===== src/rtl/sap_clock_control_if.sv =====
// ----------------------------------------------------------------------------
// sap_clock_control_if
//   Pushbutton/controller inputs and CPU clock-enable outputs of the SAP-1
//   clock control block.
//   master : the side that drives the buttons, speed select and HLT
//            (debouncers / CPU controller, or a testbench).
//   slave  : the clock control block itself.
//   Signals
//     mode_toggle : one-cycle pulse, flips RUN/STEP
//     step        : one-cycle pulse, one CPU cycle while in STEP
//     speed[1:0]  : rate select, divisor = DIV_MAX / 4**speed
//     hlt         : HLT level from the control word
//     cpu_ce      : registered one-cycle CPU clock enable
//     mode_run    : 1 = RUN, 0 = STEP
//     halted      : sticky halt indicator
//     clk_led     : toggles on every cpu_ce
// ----------------------------------------------------------------------------
interface sap_clock_control_if;
  logic       mode_toggle;
  logic       step;
  logic [1:0] speed;
  logic       hlt;
  logic       cpu_ce;
  logic       mode_run;
  logic       halted;
  logic       clk_led;

  modport master (
    output mode_toggle, step, speed, hlt,
    input  cpu_ce, mode_run, halted, clk_led
  );

  modport slave (
    input  mode_toggle, step, speed, hlt,
    output cpu_ce, mode_run, halted, clk_led
  );
endinterface


===== src/rtl/sap_clock_control.sv =====
// ----------------------------------------------------------------------------
// sap_clock_control
//   Clock-enable generator for the SAP-1 CPU. Selects free-running (RUN) or
//   single-step (STEP) operation, divides clk down to the selected CPU rate
//   and stops the CPU for good once HLT is seen. No derived clock is made:
//   every CPU register advances only on a cpu_ce cycle.
//   Ports
//     clk : board clock, rising edge
//     clr : asynchronous, active-low reset (enters STEP)
//     bus : sap_clock_control_if.slave (buttons, speed, hlt in; ce/status out)
//   Parameters
//     DIV_WIDTH : divider counter width, must hold DIV_MAX-1
//     DIV_MAX   : divisor at speed 0
// ----------------------------------------------------------------------------
module sap_clock_control #(
  parameter int unsigned DIV_WIDTH = 24,
  parameter int unsigned DIV_MAX   = 12_500_000
) (
  input  logic                clk,
  input  logic                clr,
  sap_clock_control_if.slave  bus
);

  typedef enum logic [1:0] {
    ST_STEP   = 2'd0,
    ST_RUN    = 2'd1,
    ST_HALTED = 2'd2
  } state_e;

  state_e               state_q,   state_d;
  logic [DIV_WIDTH-1:0] cnt_q,     cnt_d;
  logic                 cpu_ce_q,  cpu_ce_d;
  logic                 clk_led_q, clk_led_d;

  logic [31:0] limit;
  logic [31:0] cnt_ext;
  logic        terminal;

  // Divider limit: each speed step divides the rate by 4. High speeds can
  // shift the limit down to 0, which is treated as 1 (ce every cycle).
  always_comb begin
    limit = DIV_MAX >> {bus.speed, 1'b0};
    if (limit == 32'd0) begin
      limit = 32'd1;
    end
  end

  assign cnt_ext  = 32'(cnt_q);
  // '>=' rather than '==' so that switching to a faster speed while cnt is
  // already past the new limit wraps on the next cycle instead of running
  // all the way round the counter.
  assign terminal = (cnt_ext >= (limit - 32'd1));

  // NOTE: every variable gets a default before the case so that no path
  // leaves it unassigned; otherwise synthesis infers a latch.
  always_comb begin
    state_d  = state_q;
    cnt_d    = cnt_q;
    cpu_ce_d = 1'b0;

    unique case (state_q)
      ST_STEP: begin
        cnt_d = '0;
        if (bus.hlt) begin
          state_d = ST_HALTED;
        end else if (bus.mode_toggle) begin
          state_d = ST_RUN;
        end else if (bus.step) begin
          cpu_ce_d = 1'b1;
        end
      end

      ST_RUN: begin
        if (bus.hlt) begin
          state_d = ST_HALTED;
          cnt_d   = '0;
        end else if (bus.mode_toggle) begin
          state_d = ST_STEP;
          cnt_d   = '0;
        end else if (terminal) begin
          cnt_d    = '0;
          cpu_ce_d = 1'b1;
        end else begin
          cnt_d = cnt_q + DIV_WIDTH'(1);
        end
      end

      ST_HALTED: begin
        // Only clr leaves this state; all inputs are ignored.
      end

      default: begin
        state_d = ST_STEP;
        cnt_d   = '0;
      end
    endcase

    clk_led_d = clk_led_q ^ cpu_ce_d;
  end

  // NOTE: sequential state is updated with non-blocking assignments so every
  // flop samples the values from before this edge.
  always_ff @(posedge clk or negedge clr) begin
    if (!clr) begin
      state_q   <= ST_STEP;
      cnt_q     <= '0;
      cpu_ce_q  <= 1'b0;
      clk_led_q <= 1'b0;
    end else begin
      state_q   <= state_d;
      cnt_q     <= cnt_d;
      cpu_ce_q  <= cpu_ce_d;
      clk_led_q <= clk_led_d;
    end
  end

  assign bus.cpu_ce   = cpu_ce_q;
  assign bus.clk_led  = clk_led_q;
  assign bus.mode_run = (state_q == ST_RUN);
  assign bus.halted   = (state_q == ST_HALTED);

endmodule


===== src/flat_wrapper.sv =====
// flat-port wrapper written by rule: the top's interface ports become plain ports
module sap_clock_control_flat 
#(
  parameter int unsigned DIV_WIDTH = 24,
  parameter int unsigned DIV_MAX   = 12_500_000
)
  (clk, clr, bus_mode_toggle, bus_step, bus_speed, bus_hlt, bus_cpu_ce, bus_mode_run, bus_halted, bus_clk_led);
  sap_clock_control_if bus_i ();
  input  logic clk;
  input  logic clr;
  input wire logic [$bits(bus_i.mode_toggle)-1:0] bus_mode_toggle;
  input wire logic [$bits(bus_i.step)-1:0] bus_step;
  input wire logic [$bits(bus_i.speed)-1:0] bus_speed;
  input wire logic [$bits(bus_i.hlt)-1:0] bus_hlt;
  output wire logic [$bits(bus_i.cpu_ce)-1:0] bus_cpu_ce;
  output wire logic [$bits(bus_i.mode_run)-1:0] bus_mode_run;
  output wire logic [$bits(bus_i.halted)-1:0] bus_halted;
  output wire logic [$bits(bus_i.clk_led)-1:0] bus_clk_led;
  assign bus_i.mode_toggle = bus_mode_toggle;
  assign bus_i.step = bus_step;
  assign bus_i.speed = bus_speed;
  assign bus_i.hlt = bus_hlt;
  assign bus_cpu_ce = bus_i.cpu_ce;
  assign bus_mode_run = bus_i.mode_run;
  assign bus_halted = bus_i.halted;
  assign bus_clk_led = bus_i.clk_led;
  sap_clock_control #(.DIV_WIDTH(DIV_WIDTH), .DIV_MAX(DIV_MAX)) u_core (.clk(clk), .clr(clr), .bus(bus_i));
endmodule

===== config.mk =====
export PLATFORM = ihp-sg13g2
export DESIGN_NAME = sap_clock_control_flat
export DESIGN_NICKNAME = d
export VERILOG_FILES = /design/src/rtl/sap_clock_control_if.sv /design/src/rtl/sap_clock_control.sv /design/src/flat_wrapper.sv
export SDC_FILE = /design/constraint.sdc
export NUM_CORES = 1
export LEC_CHECK = 0
export BUFFER_PORTS_ARGS = -buffer_cell sg13g2_buf_2
export CAP_MARGIN = 40
export CORE_UTILIZATION = 45
export CTS_BUF_LIST = sg13g2_buf_8
export DETAILED_ROUTE_END_ITERATION = 10
export GPL_TIMING_DRIVEN = 0
export SLEW_MARGIN = 30
export SYNTH_ARGS = -nofsm -noshare
export SYNTH_HDL_FRONTEND = slang
export SYNTH_SLANG_ARGS = --single-unit

===== constraint.sdc =====
create_clock -name clk -period 1.9 [get_ports clk]
set_input_delay 0.19 -clock clk [delete_from_list [all_inputs] [get_ports clk]]
set_output_delay 0.19 -clock clk [all_outputs]
set_load 0.01 [all_outputs]

==> impl_metrics.py, run 1 <==
metrics = {
    "pwr": {
        "irDropWorstVdd_uv": 4730,
        "powerDensity_nw_per_um2": 327,
        "leakagePower_nw": 252,
        "power_mw": 1.28,
    },
    "synth": {
        "yosysSeqAreaShare_pct": 38.6,
        "synth_comb_area_leader": "simple AND/OR/NAND/NOR gates",
        "synth_area_leaders": "dfrbpq_1 (39%), a21o_1 (7.5%), nand3_1 (7.4%)",
        "postSynthCellCount": 250,
        "synth.distinct_cells": 26,
        "synth_top_area_share_pct": 38.6,
        "synth_compound_area_share_pct": 20.0,
        "syn_avg_cell_area_um2": 14.2,
        "yosys-mux-area-fraction_pct": 0,
        "syn_nets": 257,
        "synth_xor_area_share_pct": 3.67,
        "yosys.area_share.simple_pct": 33.0,
        "mappedNetlistArea_um2": 3560,
        "synth_seq_cells": 28,
        "yosysWarnings": 1,
        "synth_top_flop_cell": "dfrbpq_1",
        "synth_top_area_cell": "dfrbpq_1",
    },
    "clock_network": {
        "numClockSinks": 28,
        "clk_latency_ps": 150,
        "ctsHoldBuffers": 0,
        "root_buffer": "buf_8",
        "clockBufferDepth": 2,
        "cts_tree": "done",
        "h-tree-depth": 2,
        "clkTransAtPathRegs_ps": 30,
        "numCtsBuffers": 5,
    },
    "critical_path": {
        "cp_max_fo": 8,
        "worstSetupPathType": "input port to flip-flop",
        "path_delay_family": "buffers and inverters",
        "crit_arrival_ps": 1820,
        "critPathMostFrequentCell": "buf_2",
        "path_cells": "buf_2, buf_2, buf_2, buf_2, xor2_1, nand3_1, o21ai_1, nand4_1, a221oi_1, buf_2, buf_2, buf_2, o21ai_1, a21o_1",
        "slowest_delay_ps": 180,
        "path_buf_inv": 7,
        "reg2reg_slack_ps": 150,
        "slowest_stage": "a221oi_1",
        "end_kind": "flip-flop",
        "cp.required_ps": 1940,
        "cp-start-kind": "input port",
    },
    "global_routing": {
        "antenna_found_initial": 0,
        "grt_overflow_total": 0,
        "grt_pass1_vias": 1896,
        "grt_max_degree": 9,
        "grt_usage_pct": 6.62,
        "grt_pass1_wl_um": 11500,
    },
    "place": {
        "gp_congestion": 0.459,
        "dpl.cell_count": 276,
        "dp_hpwl_um": 5610,
        "portBuffers": 8,
    },
    "floorplanning": {
        "core_area_um2": 7680,
        "pin_count": 11,
        "initial_core_util_pct": 46.3,
        "die_area_um2": 15400,
        "rows": 23,
        "die_y_um": 124,
        "taps": 0,
        "die_w_um": 124,
    },
    "timing": {
        "drv_fanout": 0,
        "period_share_pct": 93.9,
        "slew_headroom_pct": 90.1,
        "setup_viol": 0,
        "fin_skew_ps": 4.01,
        "fmax_mhz": 561,
        "tns_ps": 0,
        "tightest_slew_ps": 248,
        "finalHoldViolCount": 0,
        "min_period_ps": 1780,
        "slew_violations": 0,
    },
    "final_layout": {
        "fillCellCount": 448,
        "drive_gt1_share_pct": 9.15,
        "nets": 293,
        "n_antenna_cell": 0,
        "final_cells": 284,
        "area_growth_pct": 9.95,
    },
    "route": {
        "viasPerCell": 6.92,
        "wl_um": 7300,
        "drt_pre_antenna_iters": 4,
        "wl_per_cell_um": 25.7,
        "drc": 0,
        "first_iter_violations": 116,
        "antenna_left": 0,
        "vias": 1964,
    },
    "worst_hold_path": {
        "hold_path_class": "input port to flip-flop",
    },
    "job": {
        "drv_cap": 0,
    },
    "outcome": {
        "status": "finished, final reports clean",
    },
}
## cell usage in the layout, fill, tap and decap left out, drive strengths merged
cell,synthesis,layout
dfrbpq,28,28
and2,3,3
nor3,3,3
inv,10,10
xnor2,1,1
or4,6,6
nand2,22,22
a22oi,4,4
and4,1,1
o21ai,21,21
nor4,4,4
nand3b,9,9
nand2b,9,9
or3,7,7
or2,8,8
a221oi,4,4
a21o,21,21
buf,14,48
nor2,9,9
nor2b,3,3
a21oi,17,17
nand4,8,8
xor2,8,8
and3,1,1
nand3,29,29
## Yosys cell counts, types with 8 or more instances
library cell and n:
nand3_1 29, dfrbpq_1 28, nand2_1 22, a21o_1 21
o21ai_1 21, a21oi_1 17, inv_1 10, nand2b_1 9
nand3b_1 9, nor2_1 9, nand4_1 8, or2_1 8
xor2_1 8
## power breakdown
part	internal, mW	total [mW]	switching [mW]
Clock	0.195	0.337	0.143
Combinational	0.0388	0.0882	0.0493
Sequential	0.830	0.853	0.0228
## worst reg2reg max path, stage by stage (launching register included)
cell      delay, ps
dfrbpq_1        170
buf_2            70
buf_1           140
or2_1           130
o21ai_1          60
a221oi_1        130
nand4_1         180
a221oi_1        190
buf_2           140
buf_2           100
buf_2           140
o21ai_1          90
a21o_1          110
## final timing paths
path | startpoint | to | cells after the start
setup / recovery | bus_speed[0] | u_core.cnt_q[1] | 14
hold / removal | bus_hlt | u_core.state_q[0] | 3
setup reg to reg | u_core.cnt_q[6] | u_core.cnt_q[1] | 12
hold reg to reg | u_core.bus.clk_led | u_core.bus.clk_led | 1
max in group asynchronous | clr | u_core.bus.clk_led | 3
min in group asynchronous | clr | u_core.state_q[1] | 3
## final cells by class
class                           instances  area, um2  area share [%]
Buffer                                 14        114            2.92
Multi-Input combinational cell        198       2020            51.6
Timing Repair Buffer                   29        236            6.03
Clock buffer                            5        118            3.02
Inverter                               10       54.4            1.39
Sequential cell                        28       1370            35.1
## registers in the layout, indices dropped and copies added, names as in the netlist
signal,flops
u_core.bus.clk_led,1
u_core.state_q,2
u_core.bus.cpu_ce,1
u_core.cnt_q,24
## stage by stage
stage,hold slack (ps),worst slack [ps],cell area (um2),util (%)
3_3_place_gp,268,88.3,3630,47.3
5_1_grt,236,-1.21,3910,50.9
2_1_floorplan,281,422,3560,-
3_5_place_dp,270,-282,3760,49.0
6_report,239,116,3910,50.9
4_1_cts,231,17.6,3890,50.6
## cells by family after synthesis
kind of cell,Yosys count
buf+inv,24
compound gates,67
xor+xnor,9
simple gates,122
flops,28
## timing repair
action                     4_1_cts  5_1_grt
pin swaps                        1        2
resized for setup                1        4
setup buffers                    1        2
setup endpoints to repair       15       15
## metal layers
layer / GRT usage, % / up-vias / wire length [um]
Metal1: - / 996 / -
Metal2: 16.3 / 899 / 3310
Metal3: 10.8 / 69 / 3410
Metal4: 0.0923 / 0 / 582
Metal5: 0 / - / 0
No activity file was read; power rests on OpenSTA's default activity.
==> run 2, diff against run 1 <==
--- a/config.mk
+++ b/config.mk
@@ -5,12 +5,13 @@
 export SDC_FILE = /design/constraint.sdc
 export NUM_CORES = 1
 export LEC_CHECK = 0
-export BUFFER_PORTS_ARGS = -buffer_cell sg13g2_buf_2
 export CAP_MARGIN = 40
 export CORE_UTILIZATION = 45
 export CTS_BUF_LIST = sg13g2_buf_8
 export DETAILED_ROUTE_END_ITERATION = 10
+export DONT_BUFFER_PORTS = 1
 export GPL_TIMING_DRIVEN = 0
+export PLACE_DENSITY = 0.67
 export SLEW_MARGIN = 30
 export SYNTH_ARGS = -nofsm -noshare
 export SYNTH_HDL_FRONTEND = slang
==> run 2 against run 1 <==
Sequential power barely moved. First-iteration DRC count rose by 42%. Clock-buffer cell count did not move. Register-to-register slack got worse by 30 ps. Critical path depth did not move. Die area did not move. Flip-flop and latch count did not move. Cell area fell by 2.6%.
==> impl_metrics.py, run 2 (synthesis gave the netlist of run 1 again) <==
metrics = {
    "final_layout": {
        "fillCellCount": 444,
        "final_area_um2": 3810,
        "nets": 281,
        "multi_input_area_um2": 2020,
        "top_register": "u_core.cnt_q",
        "regArea_um2": 1370,
        "final_cells": 272,
        "n_antenna_cell": 0,
        "reg_top3": "u_core.cnt_q (24), u_core.state_q (2)",
        "final_cell_mix": "nand3_1 (29), dfrbpq_1 (28), nand2_1 (22), a21o_1 (21), o21ai_1 (21)",
        "largest_register_ffs": 24,
        "final_common_cell": "nand3_1",
        "drive_gt1_share_pct": 6.99,
        "area_growth_pct": 7.14,
        "fin_util_pct": 49.6,
    },
    "critical_path": {
        "reg2reg_slack_ps": 120,
        "slowest_delay_ps": 200,
        "cp_max_fo": 8,
        "worstSetupPathType": "input port to flip-flop",
        "worstReg2RegStart": "u_core.cnt_q[6]",
        "cp-start-kind": "input port",
        "path_buf_inv": 7,
        "endpoint": "u_core.cnt_q[5]",
        "slowest_stage": "a221oi_1",
        "critPathMostFrequentCell": "buf_2",
        "reg2reg_to": "u_core.cnt_q[5]",
        "r2r_cells": 12,
        "startpoint": "bus_speed[0]",
        "crit_cells": 14,
        "path_delay_family": "buffers and inverters",
        "path_cells": "buf_2, buf_2, buf_2, buf_2, xor2_1, nand3_1, o21ai_1, nand4_1, a221oi_1, buf_2, buf_2, buf_2, o21ai_1, a21o_1",
        "cp.required_ps": 1930,
        "crit_arrival_ps": 1850,
        "end_kind": "flip-flop",
    },
    "worst_hold_path": {
        "hold_path_class": "input port to asynchronous set/reset pin",
    },
    "timing": {
        "min_period_ps": 1820,
        "setup_ws_ps": 83.6,
        "finalHoldViolCount": 0,
        "fin_skew_ps": 4.47,
        "tightest_slew_ps": 263,
        "period_share_pct": 95.6,
        "drv_fanout": 0,
        "fmax_mhz": 551,
        "slew_headroom_pct": 89.5,
        "hold_ws_ps": 139,
        "slew_violations": 0,
        "setup_viol": 0,
        "tns_ps": 0,
    },
    "route": {
        "first_iter_violations": 165,
        "viasPerCell": 7.08,
        "drt_pre_antenna_iters": 4,
        "antenna_left": 0,
        "wl_per_cell_um": 25.9,
        "vias": 1927,
        "wl_um": 7050,
        "drc": 0,
    },
    "place": {
        "portBuffers": 0,
        "dpl_cell_area_um2": 3650,
        "dpl.cell_count": 263,
        "gp_congestion": 0.446,
        "dp_hpwl_um": 5080,
        "dp_slack_ps": -287,
    },
    "clock_network": {
        "cts_tree": "done",
        "root_buffer": "buf_8",
        "h-tree-depth": 2,
        "clkTransAtPathRegs_ps": 30,
        "clockBufferDepth": 2,
        "clk_latency_ps": 150,
        "numCtsBuffers": 5,
        "numClockSinks": 28,
    },
    "global_routing": {
        "grt_max_degree": 29,
        "grt_pass1_wl_um": 11600,
        "grt_pass1_vias": 1955,
        "grt_overflow_total": 0,
        "antenna_found_initial": 0,
        "grt_usage_pct": 6.55,
    },
    "floorplanning": {
        "rows": 23,
        "die_area_um2": 15400,
        "die_y_um": 124,
        "core_area_um2": 7680,
        "taps": 0,
        "pin_count": 11,
        "die_w_um": 124,
        "initial_core_util_pct": 46.3,
    },
    "job": {
        "drv_cap": 0,
    },
    "pwr": {
        "powerDensity_nw_per_um2": 332,
        "irDropWorstVdd_uv": 5110,
        "leakagePower_nw": 258,
        "power_mw": 1.26,
    },
    "outcome": {
        "status": "finished, final reports clean",
    },
}
run 2: cell count changes in the layout (fill, tap and decap cells not counted), sizes merged:
cell	change
buf	-12
run 2: how the worst min path moves through the flow:
stage | startpoint | endpoint | cells past startpoint | slack (ps)
final | clr | u_core.cnt_q[16] | 0 | 140
after global routing | clr | u_core.cnt_q[16] | 0 | 130
after CTS | clr | u_core.cnt_q[16] | 0 | 140
after detailed placement | clr | u_core.cnt_q[16] | 0 | 300
after global placement | clr | u_core.cnt_q[16] | 0 | 300
after floorplan | u_core.bus.clk_led | u_core.bus.clk_led | 1 | 280
run 2: routing by layer:
metal	global-route usage, %	wire [um]
Metal2	16.2	3360
Metal3	10.2	3220
Metal4	0.677	469
Metal5	0	0
run 2: repair_timing:
item                                    4_1_cts  5_1_grt
endpoints found under the setup margin       15       20
gates resized for setup                       1        5
pin swaps                                     1        3
hold buffers                                  0        0
setup buffers                                 2        2
run 2: area by class of cell:
| class | instances | area share (%) |
|---|---|---|
| Sequential cell | 28 | 36.0 |
| Timing Repair Buffer | 17 | 3.57 |
| Buffer | 14 | 3.00 |
| Multi-Input combinational cell | 198 | 52.9 |
| Inverter | 10 | 1.43 |
| Clock buffer | 5 | 3.10 |
run 2: report_power, final:
part | switching (mW) | internal, mW
combinational | 0.0371 | 0.0333
sequential | 0.0241 | 0.831
clock | 0.144 | 0.195
total | 0.205 | 1.06
==> run 3, diff against run 2 <==
--- a/config.mk
+++ b/config.mk
@@ -6,12 +6,12 @@
 export NUM_CORES = 1
 export LEC_CHECK = 0
 export CAP_MARGIN = 40
-export CORE_UTILIZATION = 45
+export CORE_UTILIZATION = 38
 export CTS_BUF_LIST = sg13g2_buf_8
 export DETAILED_ROUTE_END_ITERATION = 10
 export DONT_BUFFER_PORTS = 1
 export GPL_TIMING_DRIVEN = 0
-export PLACE_DENSITY = 0.67
+export PLACE_DENSITY = 0.59
 export SLEW_MARGIN = 30
 export SYNTH_ARGS = -nofsm -noshare
 export SYNTH_HDL_FRONTEND = slang
==> run 3 against run 2 <==
Cell area is 1.6% higher. Combinational power is 3.0% higher. First-iteration DRC count is 15% lower. Clock-buffer cell count stayed put. Sequential share of layout area is 0.56 points lower. Non-clock buffer count is 6 higher. Power is 0.56% higher. Setup slack better by 15 ps. Highest routed layer unchanged. Routed wire length is 4.6% higher.
==> impl_metrics.py, run 3 (synthesis gave the netlist of run 1 again) <==
metrics = {
    "outcome": {
        "status": "finished, final reports clean",
    },
    "pwr": {
        "powerDensity_nw_per_um2": 328,
        "leakagePower_nw": 341,
        "irDropWorstVdd_uv": 2770,
        "power_mw": 1.27,
    },
    "final_layout": {
        "top_register": "u_core.cnt_q",
        "final_cell_mix": "nand3_1 (29), dfrbpq_1 (28), buf_1 (23), nand2_1 (22)",
        "n_antenna_cell": 0,
        "area_growth_pct": 8.83,
        "nets": 287,
        "final_common_cell": "nand3_1",
        "largest_register_ffs": 24,
        "drive_gt1_share_pct": 6.83,
        "fillCellCount": 573,
        "reg_top3": "u_core.cnt_q (24), u_core.state_q (2)",
    },
    "clock_network": {
        "cts_tree": "done",
        "h-tree-depth": 2,
        "numClockSinks": 28,
        "clkTransAtPathRegs_ps": 30,
        "clockBufferDepth": 2,
        "numCtsBuffers": 5,
        "root_buffer": "buf_8",
        "clk_latency_ps": 150,
        "ctsHoldBuffers": 0,
    },
    "floorplanning": {
        "core_area_um2": 9120,
        "die_area_um2": 17400,
        "die_w_um": 132,
        "taps": 0,
        "rows": 25,
        "die_y_um": 132,
        "pin_count": 11,
        "initial_core_util_pct": 39.0,
    },
    "timing": {
        "drv_fanout": 0,
        "finalHoldViolCount": 0,
        "hold_ws_ps": 141,
        "fmax_mhz": 555,
        "min_period_ps": 1800,
        "tightest_slew_ps": 260,
        "tns_ps": 0,
        "setup_viol": 0,
        "slew_headroom_pct": 89.6,
        "period_share_pct": 94.8,
        "slew_violations": 0,
        "fin_skew_ps": 2.10,
    },
    "route": {
        "wl_um": 7380,
        "antenna_left": 0,
        "vias": 1982,
        "viasPerCell": 7.13,
        "first_iter_violations": 140,
        "drt_pre_antenna_iters": 4,
        "wl_per_cell_um": 26.5,
        "drc": 0,
    },
    "job": {
        "drv_cap": 0,
    },
    "critical_path": {
        "cp_max_fo": 8,
        "path_cells": "buf_2, buf_2, buf_2, buf_4, xor2_1, nand3_1, o21ai_1, nand4_1, a221oi_1, buf_1, buf_1, buf_1, nand2b_1, a22oi_1",
        "slowest_delay_ps": 230,
        "slowest_stage": "a221oi_1",
        "path_buf_inv": 7,
        "path_delay_family": "buffers and inverters",
        "cp-start-kind": "input port",
        "crit_arrival_ps": 1820,
        "worstSetupPathType": "input port to flip-flop",
        "cp.required_ps": 1920,
        "end_kind": "flip-flop",
    },
    "global_routing": {
        "grt_usage_pct": 6.10,
        "grt_pass1_vias": 1963,
        "grt_pass1_wl_um": 12100,
        "grt_max_degree": 29,
        "grt_overflow_total": 0,
        "antenna_found_initial": 0,
    },
    "place": {
        "portBuffers": 0,
        "dp_hpwl_um": 5160,
        "gp_congestion": 0.443,
    },
    "worst_hold_path": {
        "hold_path_class": "input port to asynchronous set/reset pin",
    },
}
run 3: changes by cell type in the layout (fill, tap and decap cells not counted):
cell,delta
buf_1,+6
buf_2,-3
buf_4,+3
run 3: worst reg2reg max path, stage delays in order, from the launching register on:
cell	delay, ps
dfrbpq_1	160
buf_1	90
buf_1	150
a21oi_1	130
o21ai_1	80
a22oi_1	150
and4_1	200
a221oi_1	120
buf_1	100
buf_1	70
buf_1	90
nand2b_1	200
o21ai_1	130
run 3: timing repair:
item	4_1_cts	5_1_grt
endpoints found under the setup margin	15	23
setup buffers	4	6
pin swaps	1	4
resized for setup	3	5
run 3: worst paths after layout:
| path | start | to | slack (ps) | cells after the start |
|---|---|---|---|---|
| worst min-delay path | clr | u_core.cnt_q[7] | 140 | 0 |
| worst max-delay path | bus_speed[0] | u_core.cnt_q[23] | 100 | 14 |
| max in group asynchronous | clr | u_core.cnt_q[4] | 1730 | 0 |
| min in group clk | bus_hlt | u_core.state_q[0] | 170 | 2 |
| worst max register to register | u_core.cnt_q[16] | u_core.cnt_q[20] | 100 | 12 |
| worst min register to register | u_core.bus.clk_led | u_core.bus.clk_led | 310 | 1 |
run 3: per-stage QoR:
stage	setup slack [ps]	area (um2)	std cells	utilization [%]
6_report	98.4	3870	278	42.4
5_1_grt	-7.75	3870	278	42.4
4_1_cts	24.3	3800	272	41.7
3_5_place_dp	-312	3650	263	40.0
3_3_place_gp	79.8	3560	250	39.0
2_1_floorplan	422	3560	250	-
run 3: area by class of cell:
type	count	area [um2]	area share, %
clock buffers	5	118	3.05
flip-flops and latches	28	1370	35.4
inverters	10	54.4	1.41
multi-input cells	198	2020	52.1
plain buffers	14	114	2.95
repair buffers	23	196	5.06
run 3: routing by layer:
layer   wire, um  GRT usage, %  vias up
Metal1         -             -      982
Metal4       372             0        0
Metal2      3500          14.9      935
Metal3      3510          10.1       65
Metal5         0             0        -
run 3: power breakdown:
part | switching (mW) | total [mW] | internal, mW
Combinational | 0.0378 | 0.0725 | 0.0346
Sequential | 0.0250 | 0.856 | 0.831
Clock | 0.148 | 0.343 | 0.195
Total | 0.210 | 1.27 | 1.06
